==> src/rtl/ram8_loader_pkg.sv <==
// Shared types and default sizes for the RAM8 burst loader.
package ram8_loader_pkg;

  localparam int unsigned DefaultWidth    = 16;
  localparam int unsigned DefaultAddrBits = 3;

  typedef enum logic [1:0] {
    StIdle   = 2'd0,
    StWrite  = 2'd1,
    StVerify = 2'd2,
    StDone   = 2'd3
  } state_e;

endpackage

==> src/rtl/ram8_loader_if.sv <==
// Upstream handshake, RAM8 port and status signals of the burst loader.
interface ram8_loader_if #(
  parameter int unsigned WIDTH     = ram8_loader_pkg::DefaultWidth,
  parameter int unsigned ADDR_BITS = ram8_loader_pkg::DefaultAddrBits
);

  logic                 start;
  logic [ADDR_BITS-1:0] base_addr;
  logic [ADDR_BITS:0]   count;
  logic [WIDTH-1:0]     data_in;
  logic                 data_valid;
  logic                 data_ready;
  logic [WIDTH-1:0]     ram_in;
  logic [ADDR_BITS-1:0] ram_addr;
  logic                 ram_load;
  logic [WIDTH-1:0]     ram_out;
  logic                 busy;
  logic                 done;
  logic                 error;
  // Running checksum of the words accepted in the current/last burst.
  logic [WIDTH-1:0]     checksum;

  modport master (
    output start, base_addr, count, data_in, data_valid, ram_out,
    input  data_ready, ram_in, ram_addr, ram_load, busy, done, error, checksum
  );

  modport slave (
    input  start, base_addr, count, data_in, data_valid, ram_out,
    output data_ready, ram_in, ram_addr, ram_load, busy, done, error, checksum
  );

endinterface

==> src/rtl/ram8_checksum.sv <==
// WIDTH-bit wrapping accumulator with synchronous clear.
module ram8_checksum
  import ram8_loader_pkg::*;
#(
  parameter int unsigned WIDTH = DefaultWidth
) (
  input  logic             clock,
  input  logic             reset,
  input  logic             clear,
  input  logic             accumulate,
  input  logic [WIDTH-1:0] value,
  output logic [WIDTH-1:0] sum
);

  logic [WIDTH-1:0] sum_q;

  always_ff @(posedge clock or posedge reset) begin
    if (reset) begin
      sum_q <= '0;
    end else if (clear) begin
      sum_q <= '0;
    end else if (accumulate) begin
      sum_q <= sum_q + value;
    end
  end

  assign sum = sum_q;

endmodule

==> src/rtl/ram8_loader.sv <==
// Burst loader writing upstream words into a RAM8. Define RAM8_LOADER_READBACK_EN
// to add a readback pass that compares a checksum of the RAM contents against the written data.
module ram8_loader
  import ram8_loader_pkg::*;
#(
  parameter int unsigned WIDTH     = DefaultWidth,
  parameter int unsigned ADDR_BITS = DefaultAddrBits
) (
  input logic          clock,
  input logic          reset,
  ram8_loader_if.slave bus
);

  localparam int unsigned        Depth    = 1 << ADDR_BITS;
  localparam logic [ADDR_BITS:0] MaxCount = (ADDR_BITS + 1)'(Depth);
  localparam logic [ADDR_BITS:0] CntOne   = (ADDR_BITS + 1)'(1);
  localparam logic [ADDR_BITS-1:0] AddrOne = ADDR_BITS'(1);

  state_e               state_q;
  logic [ADDR_BITS-1:0] cur_addr_q;
  logic [ADDR_BITS:0]   remaining_q;
  logic                 busy_q;
  logic                 done_q;

  logic                 start_ok;
  logic                 handshake;
  logic [ADDR_BITS:0]   count_clamped;
  logic [WIDTH-1:0]     wr_sum;

  assign count_clamped = (bus.count > MaxCount) ? MaxCount : bus.count;
  assign start_ok      = (state_q == StIdle) && bus.start && (bus.count != '0);
  assign handshake     = (state_q == StWrite) && bus.data_valid;

  // The word lands in RAM on the same edge as the handshake.
  assign bus.data_ready = (state_q == StWrite);
  assign bus.ram_load   = handshake;
  assign bus.ram_in     = (state_q == StWrite) ? bus.data_in : '0;
  assign bus.ram_addr   = cur_addr_q;
  assign bus.busy       = busy_q;
  assign bus.done       = done_q;
  assign bus.checksum   = wr_sum;

  ram8_checksum #(
    .WIDTH(WIDTH)
  ) u_wr_sum (
    .clock      (clock),
    .reset      (reset),
    .clear      (start_ok),
    .accumulate (handshake),
    .value      (bus.data_in),
    .sum        (wr_sum)
  );

`ifdef RAM8_LOADER_READBACK_EN
  logic [ADDR_BITS-1:0] base_q;
  logic [ADDR_BITS:0]   count_q;
  logic                 error_q;
  logic [WIDTH-1:0]     rd_sum;
  logic [WIDTH-1:0]     rd_final;

  ram8_checksum #(
    .WIDTH(WIDTH)
  ) u_rd_sum (
    .clock      (clock),
    .reset      (reset),
    .clear      (start_ok),
    .accumulate (state_q == StVerify),
    .value      (bus.ram_out),
    .sum        (rd_sum)
  );

  // Includes the word read in the last VERIFY cycle so error is valid in DONE.
  assign rd_final  = rd_sum + bus.ram_out;
  assign bus.error = error_q;
`else
  assign bus.error = 1'b0;
`endif

  always_ff @(posedge clock or posedge reset) begin
    if (reset) begin
      state_q     <= StIdle;
      cur_addr_q  <= '0;
      remaining_q <= '0;
      busy_q      <= 1'b0;
      done_q      <= 1'b0;
`ifdef RAM8_LOADER_READBACK_EN
      base_q      <= '0;
      count_q     <= '0;
      error_q     <= 1'b0;
`endif
    end else begin
      done_q <= 1'b0;
      unique case (state_q)
        StIdle: begin
          if (start_ok) begin
            state_q     <= StWrite;
            cur_addr_q  <= bus.base_addr;
            remaining_q <= count_clamped;
            busy_q      <= 1'b1;
`ifdef RAM8_LOADER_READBACK_EN
            base_q      <= bus.base_addr;
            count_q     <= count_clamped;
            error_q     <= 1'b0;
`endif
          end
        end
        StWrite: begin
          if (handshake) begin
            cur_addr_q  <= cur_addr_q + AddrOne;
            remaining_q <= remaining_q - CntOne;
            if (remaining_q == CntOne) begin
`ifdef RAM8_LOADER_READBACK_EN
              state_q     <= StVerify;
              cur_addr_q  <= base_q;
              remaining_q <= count_q;
`else
              state_q     <= StDone;
              done_q      <= 1'b1;
`endif
            end
          end
        end
`ifdef RAM8_LOADER_READBACK_EN
        StVerify: begin
          cur_addr_q  <= cur_addr_q + AddrOne;
          remaining_q <= remaining_q - CntOne;
          if (remaining_q == CntOne) begin
            state_q <= StDone;
            done_q  <= 1'b1;
            error_q <= (rd_final != wr_sum);
          end
        end
`endif
        StDone: begin
          state_q <= StIdle;
          busy_q  <= 1'b0;
        end
        default: begin
          state_q <= StIdle;
          busy_q  <= 1'b0;
        end
      endcase
    end
  end

endmodule

==> src/flat_wrapper.sv <==
// flat-port wrapper written by rule: the top's interface ports become plain ports
module ram8_loader_flat import ram8_loader_pkg::*;
#(
  parameter int unsigned WIDTH     = DefaultWidth,
  parameter int unsigned ADDR_BITS = DefaultAddrBits
)
  (clock, reset, bus_start, bus_base_addr, bus_count, bus_data_in, bus_data_valid, bus_ram_out, bus_data_ready, bus_ram_in, bus_ram_addr, bus_ram_load, bus_busy, bus_done, bus_error, bus_checksum);
  ram8_loader_if #(.WIDTH(WIDTH), .ADDR_BITS(ADDR_BITS)) bus_i ();
  input logic clock;
  input logic reset;
  input wire logic [$bits(bus_i.start)-1:0] bus_start;
  input wire logic [$bits(bus_i.base_addr)-1:0] bus_base_addr;
  input wire logic [$bits(bus_i.count)-1:0] bus_count;
  input wire logic [$bits(bus_i.data_in)-1:0] bus_data_in;
  input wire logic [$bits(bus_i.data_valid)-1:0] bus_data_valid;
  input wire logic [$bits(bus_i.ram_out)-1:0] bus_ram_out;
  output wire logic [$bits(bus_i.data_ready)-1:0] bus_data_ready;
  output wire logic [$bits(bus_i.ram_in)-1:0] bus_ram_in;
  output wire logic [$bits(bus_i.ram_addr)-1:0] bus_ram_addr;
  output wire logic [$bits(bus_i.ram_load)-1:0] bus_ram_load;
  output wire logic [$bits(bus_i.busy)-1:0] bus_busy;
  output wire logic [$bits(bus_i.done)-1:0] bus_done;
  output wire logic [$bits(bus_i.error)-1:0] bus_error;
  output wire logic [$bits(bus_i.checksum)-1:0] bus_checksum;
  assign bus_i.start = bus_start;
  assign bus_i.base_addr = bus_base_addr;
  assign bus_i.count = bus_count;
  assign bus_i.data_in = bus_data_in;
  assign bus_i.data_valid = bus_data_valid;
  assign bus_i.ram_out = bus_ram_out;
  assign bus_data_ready = bus_i.data_ready;
  assign bus_ram_in = bus_i.ram_in;
  assign bus_ram_addr = bus_i.ram_addr;
  assign bus_ram_load = bus_i.ram_load;
  assign bus_busy = bus_i.busy;
  assign bus_done = bus_i.done;
  assign bus_error = bus_i.error;
  assign bus_checksum = bus_i.checksum;
  ram8_loader #(.WIDTH(WIDTH), .ADDR_BITS(ADDR_BITS)) u_core (.clock(clock), .reset(reset), .bus(bus_i));
endmodule
==> config.mk <==
export PLATFORM = ihp-sg13g2
export DESIGN_NAME = ram8_loader_flat
export DESIGN_NICKNAME = d
export VERILOG_FILES = /design/src/rtl/ram8_loader_pkg.sv /design/src/rtl/ram8_loader_if.sv /design/src/rtl/ram8_checksum.sv /design/src/rtl/ram8_loader.sv /design/src/flat_wrapper.sv
export SDC_FILE = /design/constraint.sdc
export NUM_CORES = 1
export LEC_CHECK = 0
export BUFFER_PORTS_ARGS = -buffer_cell sg13g2_buf_2
export CORE_MARGIN = 24
export CORE_UTILIZATION = 45
export DETAILED_ROUTE_END_ITERATION = 16
export GPL_TIMING_DRIVEN = 0
export MAX_ROUTING_LAYER = Metal4
export PLACE_DENSITY = 0.86
export SLEW_MARGIN = 10
export SYNTH_ARGS = -nofsm -noshare
export SYNTH_HDL_FRONTEND = slang
export SYNTH_SLANG_ARGS = --single-unit
==> constraint.sdc <==
create_clock -name clock -period 1.8 [get_ports clock]
set_input_delay 0.09 -clock clock [delete_from_list [all_inputs] [get_ports clock]]
set_output_delay 0.09 -clock clock [all_outputs]
set_load 0.01 [all_outputs]
==> results of run 1 <==
## cells in the mapped netlist
| cell | instances |
|---|---|
| a21o_1 | 12 |
| a21oi_1 | 16 |
| a221oi_1 | 5 |
| a22oi_1 | 5 |
| and2_1 | 22 |
| and2_2 | 1 |
| and3_1 | 3 |
| buf_1 | 9 |
| dfrbpq_1 | 27 |
| inv_1 | 12 |
| nand2_1 | 28 |
| nand2b_1 | 3 |
| nand3_1 | 5 |
| nand3b_1 | 2 |
| nand4_1 | 1 |
| nor2_1 | 26 |
| nor2b_1 | 1 |
| nor3_1 | 8 |
| nor4_1 | 5 |
| o21ai_1 | 39 |
| or2_1 | 5 |
| or3_1 | 4 |
| or4_1 | 3 |
| tielo | 1 |
| xnor2_1 | 9 |
| xor2_1 | 5 |
## what timing repair did
| action | 4_1_cts | 5_1_grt |
|---|---|---|
| pin swaps | 21 | 17 |
| resized for setup | 7 | 23 |
| setup endpoints to repair | 7 | 17 |
| setup buffers | 41 | 10 |
## final cells by class
type / count / area [µm²] / area share
multi-input combinational: 208 / 2050 / 0.442
clock buffer: 7 / 87.1 / 0.0188
inverter: 12 / 65.3 / 0.0141
tie: 1 / 7.26 / 0.00156
timing repair buffer: 115 / 1030 / 0.222
buffer: 9 / 65.3 / 0.0141
clock inverter: 1 / 5.44 / 0.00117
sequential: 27 / 1330 / 0.287
## through the flow
stage | hold slack (ns) | power [µW]
CTS | 0.0451 | 3170
detailed placement | 0.266 | 2740
floorplan | 0.192 | 2190
global route | 0.0406 | 3560
finish | 0.0506 | 3320
global placement | 0.261 | 2650
## state kept, by name, summed over array words and instances (netlist names)
signal               count
u_core.u_wr_sum.sum     16
u_core.remaining_q       4
u_core.bus.ram_addr      3
u_core.state_q           2
u_core.bus.busy          1
u_core.bus.done          1
## power by group
group	total, µW	internal [µW]	switching (µW)
registers	1370	1180	186
logic	1700	792	905
clock network	259	117	142
## per-layer routing
layer,up-vias,routed length [µm]
Metal1,1166,-
Metal3,109,4040
Metal4,0,811
Metal2,1030,5070
Metal5,-,0
## cells by family after synthesis
group,count (synthesis)
other cells,1
compound gates,77
flops,27
buf+inv,21
xor+xnor,14
simple gates,117
## path summary, 6_finish.rpt
path                            depth (start not counted)                      end  slack [ns]                    from
worst max-delay path                                   15   u_core.u_wr_sum.sum[8]       -0.25  u_core.u_wr_sum.sum[1]
worst min-delay path                                    3   u_core.bus.ram_addr[0]        0.05        bus_base_addr[0]
worst max register to register                         15   u_core.u_wr_sum.sum[8]       -0.25  u_core.u_wr_sum.sum[1]
worst min register to register                          2          u_core.bus.busy        0.29         u_core.bus.busy
max in group asynchronous                               4  u_core.u_wr_sum.sum[11]        1.20                   reset
min in group asynchronous                               3   u_core.u_wr_sum.sum[6]        0.28                   reset
## worst max-delay path: cells and delay by family, from the launching register on
kind | cells | cell delay [ns]
XOR/XNOR | 1 | 0.13
AO/OA/AOI/OAI | 9 | 1.05
buffers and inverters | 4 | 0.44
AND/OR/NAND/NOR | 1 | 0.12
flip-flops | 1 | 0.20
==> impl_metrics.csv, run 1 <==
group,metric,value,unit
run_status,outcome,"finished, violations left",
run_status,violations,"setup timing",
die,num_rows,22,
sta,worst_slack,-0.250,ns
placed_design,port_buffers,65,
die,die_w,136,µm
cells_and_area,stdcell_count,380,
worst_setup_path,path_cells,"or2_1 -> a221oi_1 -> buf_1 -> o21ai_1 -> buf_2 -> buf_2 -> a21o_1 -> a221oi_1 -> buf_2 -> o21ai_1 -> a21oi_2 -> a21oi_2 -> xnor2_1 -> a21o_1 -> a21o_1",
yosys,synthesis.nets,300,
sta,tns,-1.39,ns
yosys,netlist_area,3470,µm²
clock_tree,h-tree-depth,2,
global_routing,grtUsageTotal,0.104,
yosys,yosysSeqAreaShare,0.381,
placed_design,pre_cts_ws,-0.382,ns
yosys,synth_top_area_cell,"dfrbpq_1",
worst_setup_path,startpoint_type,"flop",
clock_tree,clk_latency,0.20,ns
global_routing,antenna_found_initial,0,
sta,setup_violations,9,
worst_setup_path,max_stage_delay,0.20,ns
route,avgRoutedWirePerCell,26.1,µm
placed_design,hpwl,7.16,mm
route,via_count,2305,
worst_setup_path,crit_path_end_kind,"flop",
global_routing,grt_pass1_vias,2242,
yosys,syn_inst,257,
sta,fin_crit_sh,1.14,
worst_setup_path,cp.arrival,2.15,ns
die,nWellTaps,0,
yosys,netlist.area_leader.share,0.381,
route,ant_nets,0,
cells_and_area,fillerInstances,376,
clock_tree,cts_buffers,5,
worst_hold_path,min_path_type,"in2reg",
sta,timing.final.crit_period,2.05,ns
die,ios,83,
die,start_util,0.477,
clock_tree,cts_buffer_depth,2,
sta,fmax,488,MHz
global_routing,grt_first_pass_wirelength,15.3,mm
yosys,synth-simple-area-share,0.296,
cells_and_area,area_delta_synth_final,33.9,%
global_routing,grt_util_metal4,0.0104,
route,dr.pass1.iters,4,
worst_setup_path,cp_slowest_cell,"dfrbpq_2",
cells_and_area,design_area,4640,µm²
global_routing,gr-max-usage-layer,"Metal2",
sta,drv_slew,0,
yosys,synth-compound-area-share,0.224,
cells_and_area,fin_util,0.639,
route,drcViolationCount,0,
sta,drv_fanout,0,
placed_design,placed_cells,334,
yosys,yosysWarnings,1,
global_routing,gr-total-overflow,0,
global_routing,gr-usage-metal3,0.105,
sta,skew,0.00823,ns
yosys,ys_seq_elements,27,
placed_design,place.gp.congestion,0.626,
global_routing,grt_max_degree,9,
clock_tree,root_buffer,"buf_4",
yosys,synth_area_per_cell,13.5,µm²
yosys,synth_comb_area_leader,"simple AND/OR/NAND/NOR gates",
route,drt-vias-per-instance,6.07,
pwr,power.density,716,nW/µm²
worst_setup_path,crit_type,"reg2reg",
cells_and_area,drive_above_1_share,0.271,
cells_and_area,n_antenna_cell,0,
worst_setup_path,crit_required,1.90,ns
global_routing,grtUsagemetal2,0.197,
worst_setup_path,crit_path_max_fanout,3,
die,core_area,7260,µm²
sta,grt_setup_unrepaired,"true",
die,die_h,136,µm
die,die_area,18400,µm²
pwr,irDropWorstVdd,13.8,mV
run,maxCapViolations,0,
cells_and_area,final_cell_mix,"81 x buf_2, 42 x buf_1, 39 x o21ai_1, 27 x nand2_1, 25 x nor2_1",
cells_and_area,nets,422,
clock_tree,cts_tree,"done",
clock_tree,path_clk_slew,0.05,ns
yosys,muxShareOfSynthArea,0,
pwr,p_leak,0.194,µW
yosys,ys_types,26,
sta,worst_pin_slew,0.296,ns
yosys,synth_xor_area_frac,0.0586,
clock_tree,cts_hold_buf,0,
sta,finalHoldViolCount,0,
yosys,ys_top_cells_by_area,"dfrbpq_1 38%, o21ai_1 10%, nand2_1 5.9%, and2_1 5.8%, nor2_1 5.4%",
cells_and_area,layout_commonest_cell,"buf_2",
sta,slew_headroom,0.882,
clock_tree,cts.sinks,27,
placed_design,place_area,4150,µm²
route,wirelength,9.92,mm
route,drt-initial-drc-count,233,
Power figures use the tool's default switching activity.
==> run 2, diff against run 1 <==
- CAP_MARGIN: unset -> 20
- CORE_ASPECT_RATIO: unset -> 1.4
- TNS_END_PERCENT: unset -> 10
==> run 2 against run 1 <==
Net effect: the run still ends with setup timing unresolved; wire length increased by 2.9%; worst hold slack improved by 0.0047 ns; non-clock buffer count increased by 10; largest cell class unchanged.
==> impl_metrics.csv, run 2 (synthesis results as in run 1) <==
group,metric,value,unit
run_status,outcome,"finished, violations left",
run_status,violations,"setup timing",
cells_and_area,nets,432,
cells_and_area,area_delta_synth_final,33.9,%
clock_tree,root_buffer,"buf_4",
clock_tree,cts_hold_buf,0,
clock_tree,cts_buffers,5,
sta,worst_pin_slew,0.289,ns
worst_setup_path,crit_path_end_kind,"flop",
placed_design,port_buffers,65,
clock_tree,path_clk_slew,0.05,ns
sta,timing.final.crit_period,2.04,ns
die,ios,83,
die,die_area,18600,µm²
sta,setup_violations,10,
placed_design,place_area,4150,µm²
sta,holdWs,0.0553,ns
run,maxCapViolations,0,
route,via_count,2393,
placed_design,hpwl,7.33,mm
route,drt-vias-per-instance,6.14,
die,nWellTaps,0,
die,core_area,7260,µm²
clock_tree,cts.sinks,27,
die,die_h,152,µm
global_routing,grt_first_pass_wirelength,15.8,mm
placed_design,pre_cts_ws,-0.404,ns
cells_and_area,largest_reg_flops,16,
sta,drv_slew,0,
cells_and_area,n_antenna_cell,0,
sta,skew,0.00403,ns
cells_and_area,final_cell_mix,"80 x buf_2, 56 x buf_1, 39 x o21ai_1, 27 x nand2_1, 25 x nor2_1",
placed_design,place.gp.congestion,0.612,
pwr,irDropWorstVdd,10.8,mV
worst_setup_path,startpoint_type,"flop",
sta,slew_headroom,0.885,
worst_setup_path,crit_path_max_fanout,3,
sta,grt_setup_unrepaired,"true",
route,wirelength,10.2,mm
clock_tree,cts_tree,"done",
clock_tree,clk_latency,0.20,ns
sta,fmax,489,MHz
global_routing,grt_pass1_vias,2276,
global_routing,grtUsageTotal,0.105,
pwr,p_leak,0.192,µW
cells_and_area,drive_above_1_share,0.244,
route,wl_metal2,5.38,mm
sta,drv_fanout,0,
die,die_w,122,µm
cells_and_area,fin_util,0.639,
clock_tree,cts_buffer_depth,2,
die,num_rows,26,
route,metal4_length,1.05,mm
clock_tree,h-tree-depth,2,
route,dr.pass1.iters,4,
worst_setup_path,crit_type,"reg2reg",
cells_and_area,design_area,4640,µm²
pwr,power.density,702,nW/µm²
sta,finalHoldViolCount,0,
route,avgRoutedWirePerCell,26.2,µm
worst_setup_path,crit_required,1.89,ns
sta,fin_crit_sh,1.14,
route,drt-initial-drc-count,191,
route,drcViolationCount,0,
cells_and_area,layout_commonest_cell,"buf_2",
sta,worst_slack,-0.243,ns
global_routing,gr-total-overflow,0,
global_routing,antenna_found_initial,0,
route,dr_wl_metal3,3.78,mm
worst_hold_path,min_path_type,"in2reg",
die,start_util,0.477,
route,ant_nets,0,
worst_setup_path,cp.arrival,2.13,ns
global_routing,grt_max_degree,9,
==> run 2: changes by cell type in the layout (fill, tap and decap cells not counted), sizes merged <==
cell / delta
buf: +10
==> run 2: per-stage QoR <==
step	total power [µW]	TNS, ns	std cells
2_1_floorplan	2190	-0.0773	257
3_5_place_dp	2750	-1.22	334
4_1_cts	3200	-0.771	393
6_report	3260	-1.68	390
5_1_grt	3490	-3.46	390
3_3_place_gp	2650	-0.807	322
==> run 2: final cells by class <==
class,count,area (µm²)
timing repair buffer,125,1050
fill,383,2620
clock buffer,7,87.1
clock inverter,1,5.44
inverter,12,65.3
sequential,27,1330
multi-input combinational,208,2030
tie,1,7.26
buffer,9,65.3
==> run 2: per-layer routing <==
layer,up-vias,global-route usage,share of wire
Metal4,0,0.00804,0.10
Metal5,-,-,0
Metal1,1179,-,-
Metal3,141,0.0950,0.37
Metal2,1073,0.216,0.53
==> run 2: repair_timing <==
item | CTS | global route
setup buffers | 52 | 1
endpoints found under the setup margin | 7 | 19
pin swaps | 20 | 9
gates resized for setup | 7 | 13
==> run 2: final timing paths <==
| path | start | to | slack, ns | cells past startpoint |
|---|---|---|---|---|
| worst min register to register | u_core.remaining_q[3] | u_core.remaining_q[3] | 0.30 | 2 |
| worst max-delay path | u_core.u_wr_sum.sum[1] | u_core.u_wr_sum.sum[14] | -0.24 | 14 |
| worst max register to register | u_core.u_wr_sum.sum[1] | u_core.u_wr_sum.sum[14] | -0.24 | 14 |
| max in group asynchronous | reset | u_core.state_q[0] | 0.92 | 5 |
| min in group asynchronous | reset | u_core.u_wr_sum.sum[8] | 0.32 | 3 |
| worst min-delay path | bus_base_addr[0] | u_core.bus.ram_addr[0] | 0.06 | 3 |
==> run 2: power breakdown <==
part / internal (µW) / switching, µW / total [µW]
Clock: 117 / 137 / 254
Sequential: 1180 / 185 / 1370
Combinational: 739 / 900 / 1640
==> run 2: worst max-delay path, cell delays in order, from the launching register on <==
cell and delay [ns]:
dfrbpq_2 0.20, buf_1 0.08, and2_1 0.10, a221oi_1 0.07, o21ai_1 0.21, buf_2 0.14
a21oi_1 0.08, a221oi_1 0.11, buf_2 0.13, a221oi_1 0.06, or4_1 0.23, o21ai_1 0.14
xnor2_1 0.14, a21o_1 0.15, a21o_1 0.10
==> run 3, diff against run 2 <==
- PLACE_DENSITY: 0.86 -> 0.78
==> run 3 against run 2 <==
Net effect: worst setup slack better by 0.089 ns; wire length down 10%; highest routed layer unchanged; largest power group unchanged; the flow still finishes with violations (setup timing); clock skew up 0.0030 ns; critical path type unchanged.
==> impl_metrics.csv, run 3 (synthesis results as in run 1) <==
group,metric,value,unit
run_status,outcome,"finished, violations left",
run_status,violations,"setup timing",
die,die_area,18600,µm²
die,die_h,152,µm
die,die_w,122,µm
sta,worst_slack,-0.154,ns
clock_tree,h-tree-depth,2,
sta,drv_slew,0,
worst_setup_path,crit_path_max_fanout,5,
global_routing,gr-total-overflow,0,
route,wirelength,9.19,mm
cells_and_area,largest_reg_flops,16,
sta,fmax,512,MHz
route,metal4_length,317,µm
sta,drv_fanout,0,
global_routing,grtUsageTotal,0.0926,
worst_setup_path,crit_type,"reg2reg",
global_routing,grt_max_degree,9,
cells_and_area,final_cell_mix,"69 x buf_2, 39 x buf_1, 39 x o21ai_1, 27 x nand2_1, 26 x nor2_1",
placed_design,place.gp.congestion,0.645,
sta,setup_violations,7,
route,drt-vias-per-instance,5.96,
placed_design,port_buffers,65,
cells_and_area,area_delta_synth_final,27.4,%
clock_tree,cts.sinks,27,
sta,holdWs,0.0580,ns
route,avgRoutedWirePerCell,25.4,µm
route,dr_wl_metal3,3.65,mm
die,ios,83,
clock_tree,cts_buffer_depth,2,
worst_setup_path,max_stage_delay,0.23,ns
placed_design,pre_cts_ws,-0.361,ns
run,maxCapViolations,0,
route,ant_nets,0,
route,wl_metal2,5.22,mm
sta,worst_pin_slew,0.278,ns
clock_tree,root_buffer,"buf_4",
worst_setup_path,startpoint_type,"flop",
die,core_area,7260,µm²
global_routing,grt_pass1_vias,2047,
route,via_count,2158,
sta,grt_setup_unrepaired,"true",
route,routed.top_layer,"Metal4",
die,num_rows,26,
worst_setup_path,crit_required,1.89,ns
pwr,p_leak,0.199,µW
pwr,irDropWorstVdd,8.93,mV
cells_and_area,n_antenna_cell,0,
pwr,power.density,704,nW/µm²
worst_setup_path,cp_slowest_cell,"or4_1",
worst_setup_path,path_cells,"or2_1 -> a221oi_1 -> o21ai_1 -> buf_2 -> nand4_1 -> a221oi_1 -> buf_2 -> a21oi_2 -> or4_1 -> o21ai_1 -> xnor2_1 -> a21o_1 -> a21o_1",
cells_and_area,nets,404,
clock_tree,clk_latency,0.20,ns
route,drcViolationCount,0,
sta,slew_headroom,0.889,
worst_setup_path,cp_num_buf_inv,2,
clock_tree,cts_hold_buf,0,
route,dr.pass1.iters,4,
clock_tree,cts_buffers,5,
clock_tree,path_clk_slew,0.06,ns
global_routing,antenna_found_initial,0,
worst_setup_path,cp.arrival,2.05,ns
sta,skew,0.00708,ns
cells_and_area,layout_commonest_cell,"buf_2",
placed_design,hpwl,7.05,mm
sta,fin_crit_sh,1.09,
sta,finalHoldViolCount,0,
die,nWellTaps,0,
sta,timing.final.crit_period,1.95,ns
clock_tree,cts_tree,"done",
route,drt-initial-drc-count,197,
die,start_util,0.477,
global_routing,grt_first_pass_wirelength,13.9,mm
worst_hold_path,min_path_type,"in2reg",
cells_and_area,drive_above_1_share,0.232,
worst_setup_path,cp_top_family,"compound AO/OA/AOI/OAI gates",
worst_setup_path,crit_path_end_kind,"flop",
==> run 3: changes by cell type in the layout (fill, tap and decap cells not counted) <==
cell      previous run  this run
nor2_2               1         0
nor2_1              25        26
buf_1               56        39
buf_2               80        69
dfrbpq_2             4         5
dfrbpq_1            23        22
==> run 3: where the power goes <==
group	internal [µW]	switching, µW
Sequential	1180	174
Clock	117	136
Combinational	661	837
==> run 3: through the flow <==
stage | utilization | area (µm²) | setup TNS, ns | instances | total power [µW]
global route | 0.608 | 4420 | -2.05 | 362 | 3340
global placement | 0.559 | 4060 | -0.798 | 322 | 2660
CTS | 0.599 | 4350 | -0.493 | 355 | 3070
finish | 0.608 | 4420 | -0.791 | 362 | 3110
floorplan | - | 3470 | -0.0773 | 257 | 2190
detailed placement | 0.571 | 4150 | -1.11 | 334 | 2740
==> run 3: per-layer routing <==
layer   up-vias  global-route usage
Metal5        -                   -
Metal4        0            0.000244
Metal3       61              0.0924
Metal2      976               0.185
Metal1     1121                   -
==> run 3: layout make-up <==
type	instances	area (µm²)
sequential	27	1330
tie	1	7.26
fill	423	2850
inverter	12	65.3
clock buffer	7	87.1
clock inverter	1	5.44
buffer	9	65.3
timing repair buffer	97	829
multi-input combinational	208	2030
==> run 3: worst reg2reg max path, delay by kind of cell, from the launching register on <==
family                    cells  stage delay (ns)
and+or+nand+nor               3             0.44
AOI/OAI and AO/OA             7             0.79
buffers and inverters         2             0.26
xor gates and xnor gates      1             0.13
DFF                           1             0.20
==> run 3: final timing paths <==
kind / startpoint / endpoint / slack [ns] / cells past startpoint
worst max-delay path: u_core.u_wr_sum.sum[1] / u_core.u_wr_sum.sum[14] / -0.15 / 13
worst min-delay path: bus_base_addr[0] / u_core.bus.ram_addr[0] / 0.06 / 3
worst max register to register: u_core.u_wr_sum.sum[1] / u_core.u_wr_sum.sum[14] / -0.15 / 13
worst min register to register: u_core.bus.busy / u_core.bus.busy / 0.31 / 2
max in group asynchronous: reset / u_core.bus.busy / 0.93 / 5
min in group asynchronous: reset / u_core.u_wr_sum.sum[5] / 0.29 / 3
==> run 3: repair_timing <==
action                     CTS  global route
setup buffers               13             7
setup endpoints to repair    7            15
pin swaps                   11             9
gates resized for setup      5             4
